### src/rtl/addr_calc_sched_if.sv
`default_nettype none
// ============================================================================
// Module   : addr_calc_sched_if
// Brief    : Requester, operand and result handshake bundle for addr_calc_sched.
// Revision : 1.0  initial release
// ============================================================================
interface addr_calc_sched_if #(
  parameter int AW = 8,
  parameter int CW = 16
);
  logic          req0_valid;
  logic [AW-1:0] req0_ptr;
  logic          req0_ready;
  logic          req1_valid;
  logic [AW-1:0] req1_ptr;
  logic          req1_ready;
  logic [AW-1:0] address;
  logic [AW-1:0] b;
  logic          out_valid;
  logic          out_ready;
  logic [CW-1:0] out_count;
  logic          out_src;
  logic          busy;

  modport master (
    output req0_valid, req0_ptr, req1_valid, req1_ptr, address, b, out_ready,
    input  req0_ready, req1_ready, out_valid, out_count, out_src, busy
  );

  modport slave (
    input  req0_valid, req0_ptr, req1_valid, req1_ptr, address, b, out_ready,
    output req0_ready, req1_ready, out_valid, out_count, out_src, busy
  );
endinterface
`default_nettype wire

### src/rtl/addr_calc_sched.sv
`default_nettype none
// ============================================================================
// Module   : addr_calc_sched
// Brief    : Two-requester arbitrated, two-stage count = address - BASE + ptr + b.
//            Define ADDR_CALC_FIXPRIO_EN for fixed priority (req1 wins).
// Revision : 1.0  initial release
// ============================================================================
module addr_calc_sched #(
  parameter int            AW   = 8,
  parameter int            CW   = 16,
  parameter logic [AW-1:0] BASE = 8'h80
) (
  input  logic              clk,
  input  logic              rst_n,
  addr_calc_sched_if.slave  bus
);

  localparam logic [1:0] S_IDLE = 2'd0;
  localparam logic [1:0] S_ONE  = 2'd1;
  localparam logic [1:0] S_TWO  = 2'd2;

  localparam logic [CW-AW-1:0] c_pad  = '0;
  localparam logic [CW-1:0]    c_base = {c_pad, BASE};
`ifdef ADDR_CALC_FIXPRIO_EN
  localparam logic c_fixprio = 1'b1;
`else
  localparam logic c_fixprio = 1'b0;
`endif

  logic [1:0]    r_state;
  logic          r_last_grant;
  logic [AW-1:0] r_ptr;
  logic [AW-1:0] r_addr;
  logic [AW-1:0] r_b;
  logic          r_src;
  logic [CW-1:0] r_p;

  logic w_idle;
  logic w_gnt0;
  logic w_gnt1;
  logic w_accept;

  assign w_idle   = (r_state == S_IDLE);
  // req1 wins on contention only when req0 was served last (or always in fixed priority)
  assign w_gnt1   = bus.req1_valid & (c_fixprio | ~bus.req0_valid | ~r_last_grant);
  assign w_gnt0   = bus.req0_valid & ~w_gnt1;
  assign w_accept = w_idle & (bus.req0_valid | bus.req1_valid);

  assign bus.req0_ready = w_idle & w_gnt0;
  assign bus.req1_ready = w_idle & w_gnt1;
  assign bus.out_valid  = (r_state == S_TWO);
  assign bus.out_count  = r_p + {c_pad, r_b};
  assign bus.out_src    = r_src;
  assign bus.busy       = ~w_idle;

  always_ff @(posedge clk or negedge rst_n) begin
    if (!rst_n) begin
      r_state      <= S_IDLE;
      r_last_grant <= 1'b1;
      r_ptr        <= '0;
      r_addr       <= '0;
      r_b          <= '0;
      r_src        <= 1'b0;
      r_p          <= '0;
    end else begin
      case (r_state)
        S_IDLE: begin
          if (w_accept) begin
            r_ptr        <= w_gnt1 ? bus.req1_ptr : bus.req0_ptr;
            r_addr       <= bus.address;
            r_b          <= bus.b;
            r_src        <= w_gnt1;
            r_last_grant <= w_gnt1;
            r_state      <= S_ONE;
          end
        end
        S_ONE: begin
          r_p     <= {c_pad, r_addr} - c_base + {c_pad, r_ptr};
          r_state <= S_TWO;
        end
        S_TWO: begin
          // r_p/r_b/r_src are untouched here, so the result holds under backpressure
          if (bus.out_ready) r_state <= S_IDLE;
        end
        default: r_state <= S_IDLE;
      endcase
    end
  end

endmodule
`default_nettype wire

### src/flat_wrapper.sv
// flat-port wrapper written by rule: the top's interface ports become plain ports
module addr_calc_sched_flat 
#(
  parameter int            AW   = 8,
  parameter int            CW   = 16,
  parameter logic [AW-1:0] BASE = 8'h80
)
  (clk, rst_n, bus_req0_valid, bus_req0_ptr, bus_req1_valid, bus_req1_ptr, bus_address, bus_b, bus_out_ready, bus_req0_ready, bus_req1_ready, bus_out_valid, bus_out_count, bus_out_src, bus_busy);
  addr_calc_sched_if #(.AW(AW), .CW(CW)) bus_i ();
  input  logic clk;
  input  logic rst_n;
  input wire logic [$bits(bus_i.req0_valid)-1:0] bus_req0_valid;
  input wire logic [$bits(bus_i.req0_ptr)-1:0] bus_req0_ptr;
  input wire logic [$bits(bus_i.req1_valid)-1:0] bus_req1_valid;
  input wire logic [$bits(bus_i.req1_ptr)-1:0] bus_req1_ptr;
  input wire logic [$bits(bus_i.address)-1:0] bus_address;
  input wire logic [$bits(bus_i.b)-1:0] bus_b;
  input wire logic [$bits(bus_i.out_ready)-1:0] bus_out_ready;
  output wire logic [$bits(bus_i.req0_ready)-1:0] bus_req0_ready;
  output wire logic [$bits(bus_i.req1_ready)-1:0] bus_req1_ready;
  output wire logic [$bits(bus_i.out_valid)-1:0] bus_out_valid;
  output wire logic [$bits(bus_i.out_count)-1:0] bus_out_count;
  output wire logic [$bits(bus_i.out_src)-1:0] bus_out_src;
  output wire logic [$bits(bus_i.busy)-1:0] bus_busy;
  assign bus_i.req0_valid = bus_req0_valid;
  assign bus_i.req0_ptr = bus_req0_ptr;
  assign bus_i.req1_valid = bus_req1_valid;
  assign bus_i.req1_ptr = bus_req1_ptr;
  assign bus_i.address = bus_address;
  assign bus_i.b = bus_b;
  assign bus_i.out_ready = bus_out_ready;
  assign bus_req0_ready = bus_i.req0_ready;
  assign bus_req1_ready = bus_i.req1_ready;
  assign bus_out_valid = bus_i.out_valid;
  assign bus_out_count = bus_i.out_count;
  assign bus_out_src = bus_i.out_src;
  assign bus_busy = bus_i.busy;
  addr_calc_sched #(.AW(AW), .CW(CW), .BASE(BASE)) u_core (.clk(clk), .rst_n(rst_n), .bus(bus_i));
endmodule
### config.mk
export PLATFORM = ihp-sg13g2
export DESIGN_NAME = addr_calc_sched_flat
export DESIGN_NICKNAME = d
export VERILOG_FILES = /design/src/rtl/addr_calc_sched_if.sv /design/src/rtl/addr_calc_sched.sv /design/src/flat_wrapper.sv
export SDC_FILE = /design/constraint.sdc
export NUM_CORES = 1
export LEC_CHECK = 0
export BUFFER_PORTS_ARGS = -buffer_cell sg13g2_buf_4
export CAP_MARGIN = 5
export CORE_MARGIN = 20
export CORE_UTILIZATION = 54
export DETAILED_ROUTE_END_ITERATION = 12
export PLACE_DENSITY = 0.81
export SYNTH_ARGS = -nofsm -noshare
export SYNTH_HDL_FRONTEND = slang
export SYNTH_SLANG_ARGS = --single-unit
### constraint.sdc
create_clock -name clk -period 1.6 [get_ports clk]
set_input_delay 0.24 -clock clk [delete_from_list [all_inputs] [get_ports clk]]
set_output_delay 0.24 -clock clk [all_outputs]
set_load 0.005 [all_outputs]
== After elaboration in Yosys (flattened, before gate mapping) ==
Cells that the tools add are included.

* Register bits: 44
* Latch bits: 0
* Memory bits (writable): 0
* Bits in read-only memories: 0
* Output and inout port bits: 21
* Word-level logic and storage cells: 32
* Memories: 0

* Add/subtract/negate cells: 3
* Multipliers: 0
* Div/mod/pow operators: 0
* Order comparisons: 0
* Eq/ne operators: 4
* Shifts and indexed selects: 0
* Mux-type cells: 4
* Bitwise logic cells: 11
* Reductions and logical operators: 3

{| class="wikitable"
|+ Operator list
! kind !! number
|-
| $add A16 B8 Y16 || 2
|-
| $sub A8 B8 Y9 const B || 1
|-
| $mux W8 || 1
|-
| $pmux W2 S3 || 1
|-
| $and A1 B1 Y1 || 5
|-
| $mux W2 || 2
|-
| $ne A2 B2 Y1 const B || 2
|-
| $not A1 Y1 || 4
|-
| $reduce_and A2 Y1 || 2
|-
| $eq A2 B1 Y1 const B || 1
|-
| $eq A2 B2 Y1 const B || 1
|-
| $logic_not A2 Y1 || 1
|-
| $or A1 B1 Y1 || 2
|}

== Logic depth before layout (Yosys ltp) ==
Gate-level depths: netlist of run 1.

* Depth in word-level cells: 6
* Depth in mapped cells: 9

== Worst setup path before layout of run 1 ==
Ideal clock, no wire load.

* Kind: register -> output
* From: register u_core.r_b[2]
* To: output port bus_out_count[15]
* Arrival: 1.140 ns
* Data required time: 1.360 ns
* Setup slack: 0.220 ns
* Stages on the path, launching flop included: 9
* Path buffers: 1
* Cell sequence: dfrbpq_1 o21ai_1 a21o_1 a221oi_1 or3_1 o21ai_1 a21oi_2 nor2_1 buf_1

* Cells in the longest elaborated chain, start to end: 1

{| class="wikitable"
|+ Ends and longest elaborated chain
! element !! line !! text
|-
| from (decl) || addr_calc_sched.sv:34 || <nowiki>logic [AW-1:0] r_b;</nowiki>
|-
| from (signal assigned) || addr_calc_sched.sv:71 || <nowiki>r_b <= bus.b;</nowiki>
|-
| $add A16 B8 Y16 || addr_calc_sched.sv:52 || <nowiki>assign bus.out_count = r_p + {c_pad, r_b};</nowiki>
|-
| to (decl) || flat_wrapper.sv:22 || <nowiki>output wire logic [$bits(bus_i.out_count)-1:0] bus_out_count;</nowiki>
|}

Every way passes these cells.

== Worst setup path after layout of run 1 ==
* From: register u_core.r_b[2]
* To: output port bus_out_count[11]

The elaborated chain is that of the path after synthesis.

==> key figures, run 1 <==
Routing
  • Initial drt markers: 49
  • Routed vias: 1776
  • WL/cell: 22.0 um
  • Metal3 wire len: approximately 3200 um
  • Vias per Instance: 5.58
  • # DRC: 0
  • Metal4 wire len: 71 um
  • Final wirelength: 6990 um
  • DRT Pass-1 Iters: 4
  • WL Metal2: 3770 um
  • ANT nets after route: 0

Synth
  • Fraction of post-synthesis cell area in the top cell type by area: 46.4%
  • Post-synth top flop: dfrbpq_1
  • Distinct cells, synth: 25
  • Yosys warnings: 1
  • Commonest cells in the netlist: dfrbpq_1 (38), mux2_1 (32), nand2_1 (22)
  • Register area share after synthesis: 46.4%
  • Most frequent cell after synthesis: dfrbpq_1
  • Gate Count Post-Synth: 228
  • Syn Nets: 265
  • Post-Syn Area per Cell: roughly 18 um^2
  • Synth area leader: dfrbpq_1
  • Top cells by area, synth: dfrbpq_1 (46%), mux2_1 (14%), xnor2_1 (6.9%)
  • Post-Syn Area: between 4000 and 5000 um^2
  • Synth Register Bits: 38

STA
  • Hold Fails Final Rpt: 0
  • Hold WS: 0.176 ns
  • Max Transition Viols Final: 0
  • Clk_skew: 0.00375 ns
  • Share of the clock period used by the worst path after layout: 109%
  • Max-slew headroom at the worst pin: 83.1%
  • RSZ-0062 raised after global routing: true
  • Min Tclk post-route: 1.74 ns
  • Final setup margin: -0.144 ns
  • Max-fanout violation count: 0
  • Final setup vio count: 8
  • Worst-Margin Slew: 0.425 ns
  • Achievable Freq: 0.573 GHz

Setup path
  • Critical Path AT: ~1.5 ns
  • Critical Path RT: 1.36 ns
  • Crit path capture type: output pin
  • Critical Path Start Type: flop
  • Crit Path Max Fanout: 7
  • Setup CP Type: flop to output pin

Floorplanning
  • FP Rows: 22
  • Die ar.: roughly 16000 um^2
  • # IOs: 58
  • Initial Utilization: 56.1%
  • Die W: about 130 um
  • Core ar.: 7150 um^2
  • Die Y: 126 um
  • Tap cell instance count: 0

Layout
  • Multi-input gate area: 2060 um^2
  • Nets: 355
  • N_diodes: 0
  • Share of post-route cells with drive strength above 1: 26.1%
  • Layout area overhead: 29.5%
  • Reg area: 1870 um^2
  • Layout fillers: between 300 and 400

GRT
  • Largest net degree at the start of global routing: 9
  • GRT Total Usage: 6.35%
  • Vias in the first global route: 1855
  • First-pass GRT wire length: about 11000 um
  • Total gr overflow: 0
  • Initial antenna violation count: 0

Run status
  • Status: finished, violations left
  • Failing checks: negative setup slack

Place
  • # port buffers: 57
  • GPL Wtd Cong: 0.545
  • Detailed Place HPWL: 5520 um

CTS
  • CTS tree: built
  • Root buffer cell: buf_4
  • Clock transition at path regs: approximately 0.040 ns
  • # H-tree levels: 3
  • Insertion delay to the later sink of the worst-skew pair: approximately 0.22 ns
  • Max clock buf depth: 2
  • Inserted Clock Buffers: 9
  • Num Clock Sinks: 38

Job
  • Max cap viols: 0

Worst hold path
  • Worst min path class: primary input to flop
-- stage by stage --
| step | cells | cell area, um^2 | util [%] | TNS [ns] | worst slack, ns |
|---|---|---|---|---|---|
| floorplan | 228 | 4010 | - | 0 | 0.220 |
| global placement | 289 | 4890 | 68.4 | 0 | 0.128 |
| detailed placement | 289 | 4890 | 68.4 | 0 | 0.0525 |
| CTS | 310 | 5120 | 71.6 | -0.739 | -0.0991 |
| global route | 318 | 5190 | 72.7 | -1.83 | -0.232 |
| finish | 318 | 5190 | 72.7 | -0.884 | -0.144 |
-- placed cells by master, fill, tap and decap left out --
cell type  count
or3_1          2
mux2_1        32
a22oi_1        5
nand4_1        1
a221oi_1       3
nor3_2         1
nand2b_1       5
inv_1          7
buf_4         66
xor2_1        10
nand2_1       22
dfrbpq_2       7
nor2b_1        4
a21o_1         6
o21ai_1       21
nor2_2         2
xnor2_1       19
buf_2          3
or4_1          1
or2_1          5
nand3_1       10
and2_1         4
a21oi_2        1
a21oi_1        3
dfrbpq_1      31
nor3_1         3
nor2_1        15
buf_8          2
buf_1         26
and2_2         1
-- final cells by class --
class / instances / area share, %
Inverter: 5 / 0.524
Clock buffer: 9 / 2.52
Clock inverter: 2 / 0.210
Sequential cell: 38 / 36.1
Multi-Input combinational cell: 176 / 39.6
Timing Repair Buffer: 88 / 21.0
-- metal layers --
layer	share of wire [%]	track usage (%)
Metal2	54	16.1
Metal4	1.0	0.0901
Metal3	45	10.0
Metal5	0	0
-- final timing paths --
path | start | to | slack (ns) | depth (start not counted)
max | u_core.r_b[2] | bus_out_count[11] | -0.14 | 9
min | bus_address[2] | u_core.r_addr[2] | 0.18 | 3
max reg2reg | u_core.r_addr[1] | u_core.r_p[7] | 0.30 | 7
min reg2reg | u_core.bus.out_src | u_core.bus.out_src | 0.31 | 2
max in group asynchronous | rst_n | u_core.r_ptr[4] | 0.94 | 3
min in group asynchronous | rst_n | u_core.r_p[6] | 0.22 | 1
-- logic make-up (layout without fill, tap and decap cells) --
family                 Yosys count  after routing  synth area share (%)
AO/OA/AOI/OAI                   39             39                  10.1
XOR/XNOR                        29             29                  10.5
buffers and inverters           14            104                  2.63
flip-flops                      38             38                  46.4
multiplexers                    32             32                  14.5
AND/OR/NAND/NOR                 76             76                  15.8
-- flip-flops by register name, indices dropped and copies added, names as in the netlist --
| name | cells |
|---|---|
| u_core.r_p | 10 |
| u_core.r_addr | 8 |
| u_core.r_b | 8 |
| u_core.r_ptr | 8 |
| u_core.r_state | 2 |
| u_core.bus.out_src | 1 |
| u_core.r_last_grant | 1 |
-- critical path: stages, from the launching register on --
cell	delay (ns)
dfrbpq_2	0.22
o21ai_1	0.11
a21o_1	0.15
a221oi_1	0.08
or3_1	0.18
o21ai_1	0.14
a21oi_2	0.15
buf_1	0.11
nor2_2	0.05
buf_4	0.09
-- timing repair --
| item | CTS | global route |
|---|---|---|
| hold buffers | 0 | 0 |
| gates resized for setup | 8 | 5 |
| setup buffers | 10 | 13 |
| endpoints found under the setup margin | 10 | 13 |
| hold endpoints to repair | 0 | 0 |
| pin swaps | 6 | 6 |
Power of run 1 is left out: the tool's default activity adds up to more than one toggle a clock period on the data nets, which glitch-free logic cannot reach.
==> inputs of run 2 (changes only) <==
Settings changed: PLACE_DENSITY 0.81 to 0.86.
==> run 2 against run 1 <==
The flow still finishes with violations (negative setup slack). Worst setup slack got worse by 0.018 ns. Non-clock buffer count rose by 8. First-iteration DRC count rose by 20%. Design area rose by 0.59%. Sequential cell count did not move. Maximum frequency fell by 1.0%. Count of clock-buffer cells in the layout did not move. Register-to-register slack improved by 0.03 ns. Via count rose by 2.4%. Die area did not move. Critical endpoint is now bus_out_count[15].
==> key figures, run 2 (synthesized netlist as in run 1, its figures left out) <==
Run status
  • Status: finished, violations left
  • Failing checks: negative setup slack

STA
  • Max Transition Viols Final: 0 (unchanged)
  • Clk_skew: 0.00524 ns (+0.00149 ns)
  • Share of the clock period used by the worst path after layout: 110% (+1.2 points)
  • Max-slew headroom at the worst pin: 91.0% (+7.9 points)
  • Max-fanout violation count: 0 (unchanged)
  • RSZ-0062 raised after global routing: true
  • Worst-Margin Slew: 0.226 ns (-0.199 ns)
  • Hold Fails Final Rpt: 0 (unchanged)
  • Final setup vio count: 8 (unchanged)
  • Achievable Freq: 0.567 GHz (-1.0%)
  • Final setup margin: -0.162 ns (-0.0185 ns)
  • Min Tclk post-route: 1.76 ns (+0.0185 ns)

Layout
  • Share of post-route cells with drive strength above 1: 26.7% (+0.59 points)
  • Layout area overhead: 30.3%
  • Most frequent cells in the layout: buf_4 (66), mux2_1 (32), buf_1 (31), dfrbpq_1 (29), nand2_1 (22)
  • Nets: 363 (+2.3%)
  • Flip-flop count of the largest register after layout: 10 (unchanged)
  • Fin cells: 326 (+2.5%)
  • Largest Register: u_core.r_p
  • Layout fillers: 313 (-5.4%)
  • Most common cell after layout, fill and taps aside: buf_4
  • N_diodes: 0 (unchanged)

Floorplanning
  • Die ar.: 15900 um^2 (unchanged)
  • Die W: 126 um (unchanged)
  • Initial Utilization: 56.1% (unchanged)
  • # IOs: 58 (unchanged)
  • Tap cell instance count: 0 (unchanged)
  • Die Y: 126 um (unchanged)
  • Core ar.: 7150 um^2 (unchanged)
  • FP Rows: 22 (unchanged)

Routing
  • ANT nets after route: 0 (unchanged)
  • DRT Pass-1 Iters: 4 (unchanged)
  • Routed vias: 1818 (+2.4%)
  • Vias per Instance: 5.58 (-0.15%)
  • Final wirelength: 7210 um (+3.2%)
  • Initial drt markers: 59 (+20%)
  • # DRC: 0 (unchanged)
  • WL/cell: 22.1 um (+0.64%)

Worst hold path
  • Worst min path class: primary input to flop
  • HP Start: bus_address[2]

Setup path
  • Critical Path AT: 1.52 ns (+0.02 ns)
  • Crit path capture type: output pin
  • Launch point of the worst path: u_core.r_p[2]
  • Setup CP Type: flop to output pin
  • Reg-to-Reg Start: u_core.r_ptr[1]
  • Crit Path Max Fanout: 6 (-1)
  • Critical Path RT: 1.36 ns (about the same)
  • Critical Path Start Type: flop

CTS
  • Num Clock Sinks: 38 (unchanged)
  • CTS tree: built
  • Inserted Clock Buffers: 9 (unchanged)
  • Insertion delay to the later sink of the worst-skew pair: 0.22 ns (about the same)
  • Max clock buf depth: 2 (unchanged)
  • CTS Hold Buffers Added: 0 (unchanged)
  • Clock transition at path regs: 0.04 ns (about the same)
  • Root buffer cell: buf_4
  • # H-tree levels: 3 (unchanged)

Place
  • # port buffers: 57 (unchanged)
  • Detailed Place HPWL: 5560 um (+0.75%)
  • Placed instance count: 290 (+0.35%)
  • GPL Wtd Cong: 0.553 (+1.4%)

GRT
  • Largest net degree at the start of global routing: 9 (unchanged)
  • Initial antenna violation count: 0 (unchanged)
  • GRT Total Usage: 6.43% (+0.084 points)
  • Total gr overflow: 0 (unchanged)
  • Vias in the first global route: 1852 (-0.16%)
  • First-pass GRT wire length: 11500 um (+2.6%)

Job
  • Max cap viols: 0 (unchanged)
## run 2: path summary, 6_finish.rpt
| kind | end | slack, ns | depth (start not counted) |
|---|---|---|---|
| min | u_core.r_addr[2] | 0.19 | 3 |
| max reg2reg | u_core.r_p[7] | 0.33 | 7 |
| min in group asynchronous | u_core.r_b[7] | 0.23 | 1 |
| max | bus_out_count[15] | -0.16 | 9 |
| min reg2reg | u_core.bus.out_src | 0.31 | 2 |
| max in group asynchronous | u_core.r_b[0] | 0.96 | 3 |
## run 2: repair_timing
| item | 4_1_cts | 5_1_grt |
|---|---|---|
| setup endpoints to repair | 8 | 11 |
| gates resized for setup | 10 | 4 |
| gates cloned | 0 | 0 |
| pin swaps | 5 | 12 |
| setup buffers | 15 | 12 |
## run 2: metal layers
layer	wire length, um	up-vias	global-route usage, %	part of all wire, %
Metal3	3270	20	10.1	45
Metal1	-	1010	-	-
Metal4	108	0	0	1.5
Metal2	3830	788	16.5	53
Metal5	0	-	0	0
## run 2: worst max-delay path: stages (launching register included)
cell and delay, ns:
dfrbpq_2 0.20, o21ai_1 0.12, a21o_1 0.15, a221oi_1 0.08, or3_1 0.18, o21ai_1 0.16, a21oi_2 0.14, buf_1 0.10
nor2_2 0.07, buf_4 0.11
## run 2: layout make-up
| class | instances | area, um^2 | area share, % |
|---|---|---|---|
| Clock buffer | 9 | 131 | 2.50 |
| Clock inverter | 2 | 10.9 | 0.208 |
| Inverter | 5 | 27.2 | 0.521 |
| Multi-Input combinational cell | 176 | 2050 | 39.3 |
| Sequential cell | 38 | 1880 | 36.0 |
| Timing Repair Buffer | 96 | 1120 | 21.5 |
## run 2: stage by stage
stage | util, % | setup WS [ns] | hold slack [ns] | setup TNS, ns | cell area, um^2
5_1_grt | 73.1 | -0.273 | 0.175 | -2.23 | 5220
3_3_place_gp | 68.1 | 0.132 | 0.287 | 0 | 4870
6_report | 73.1 | -0.162 | 0.185 | -1.14 | 5220
4_1_cts | 71.9 | -0.102 | 0.174 | -0.783 | 5140
3_5_place_dp | 68.1 | 0.0379 | 0.305 | 0 | 4870
2_1_floorplan | - | 0.220 | 0.278 | 0 | 4010
Power of run 2 is left out for the same reason.
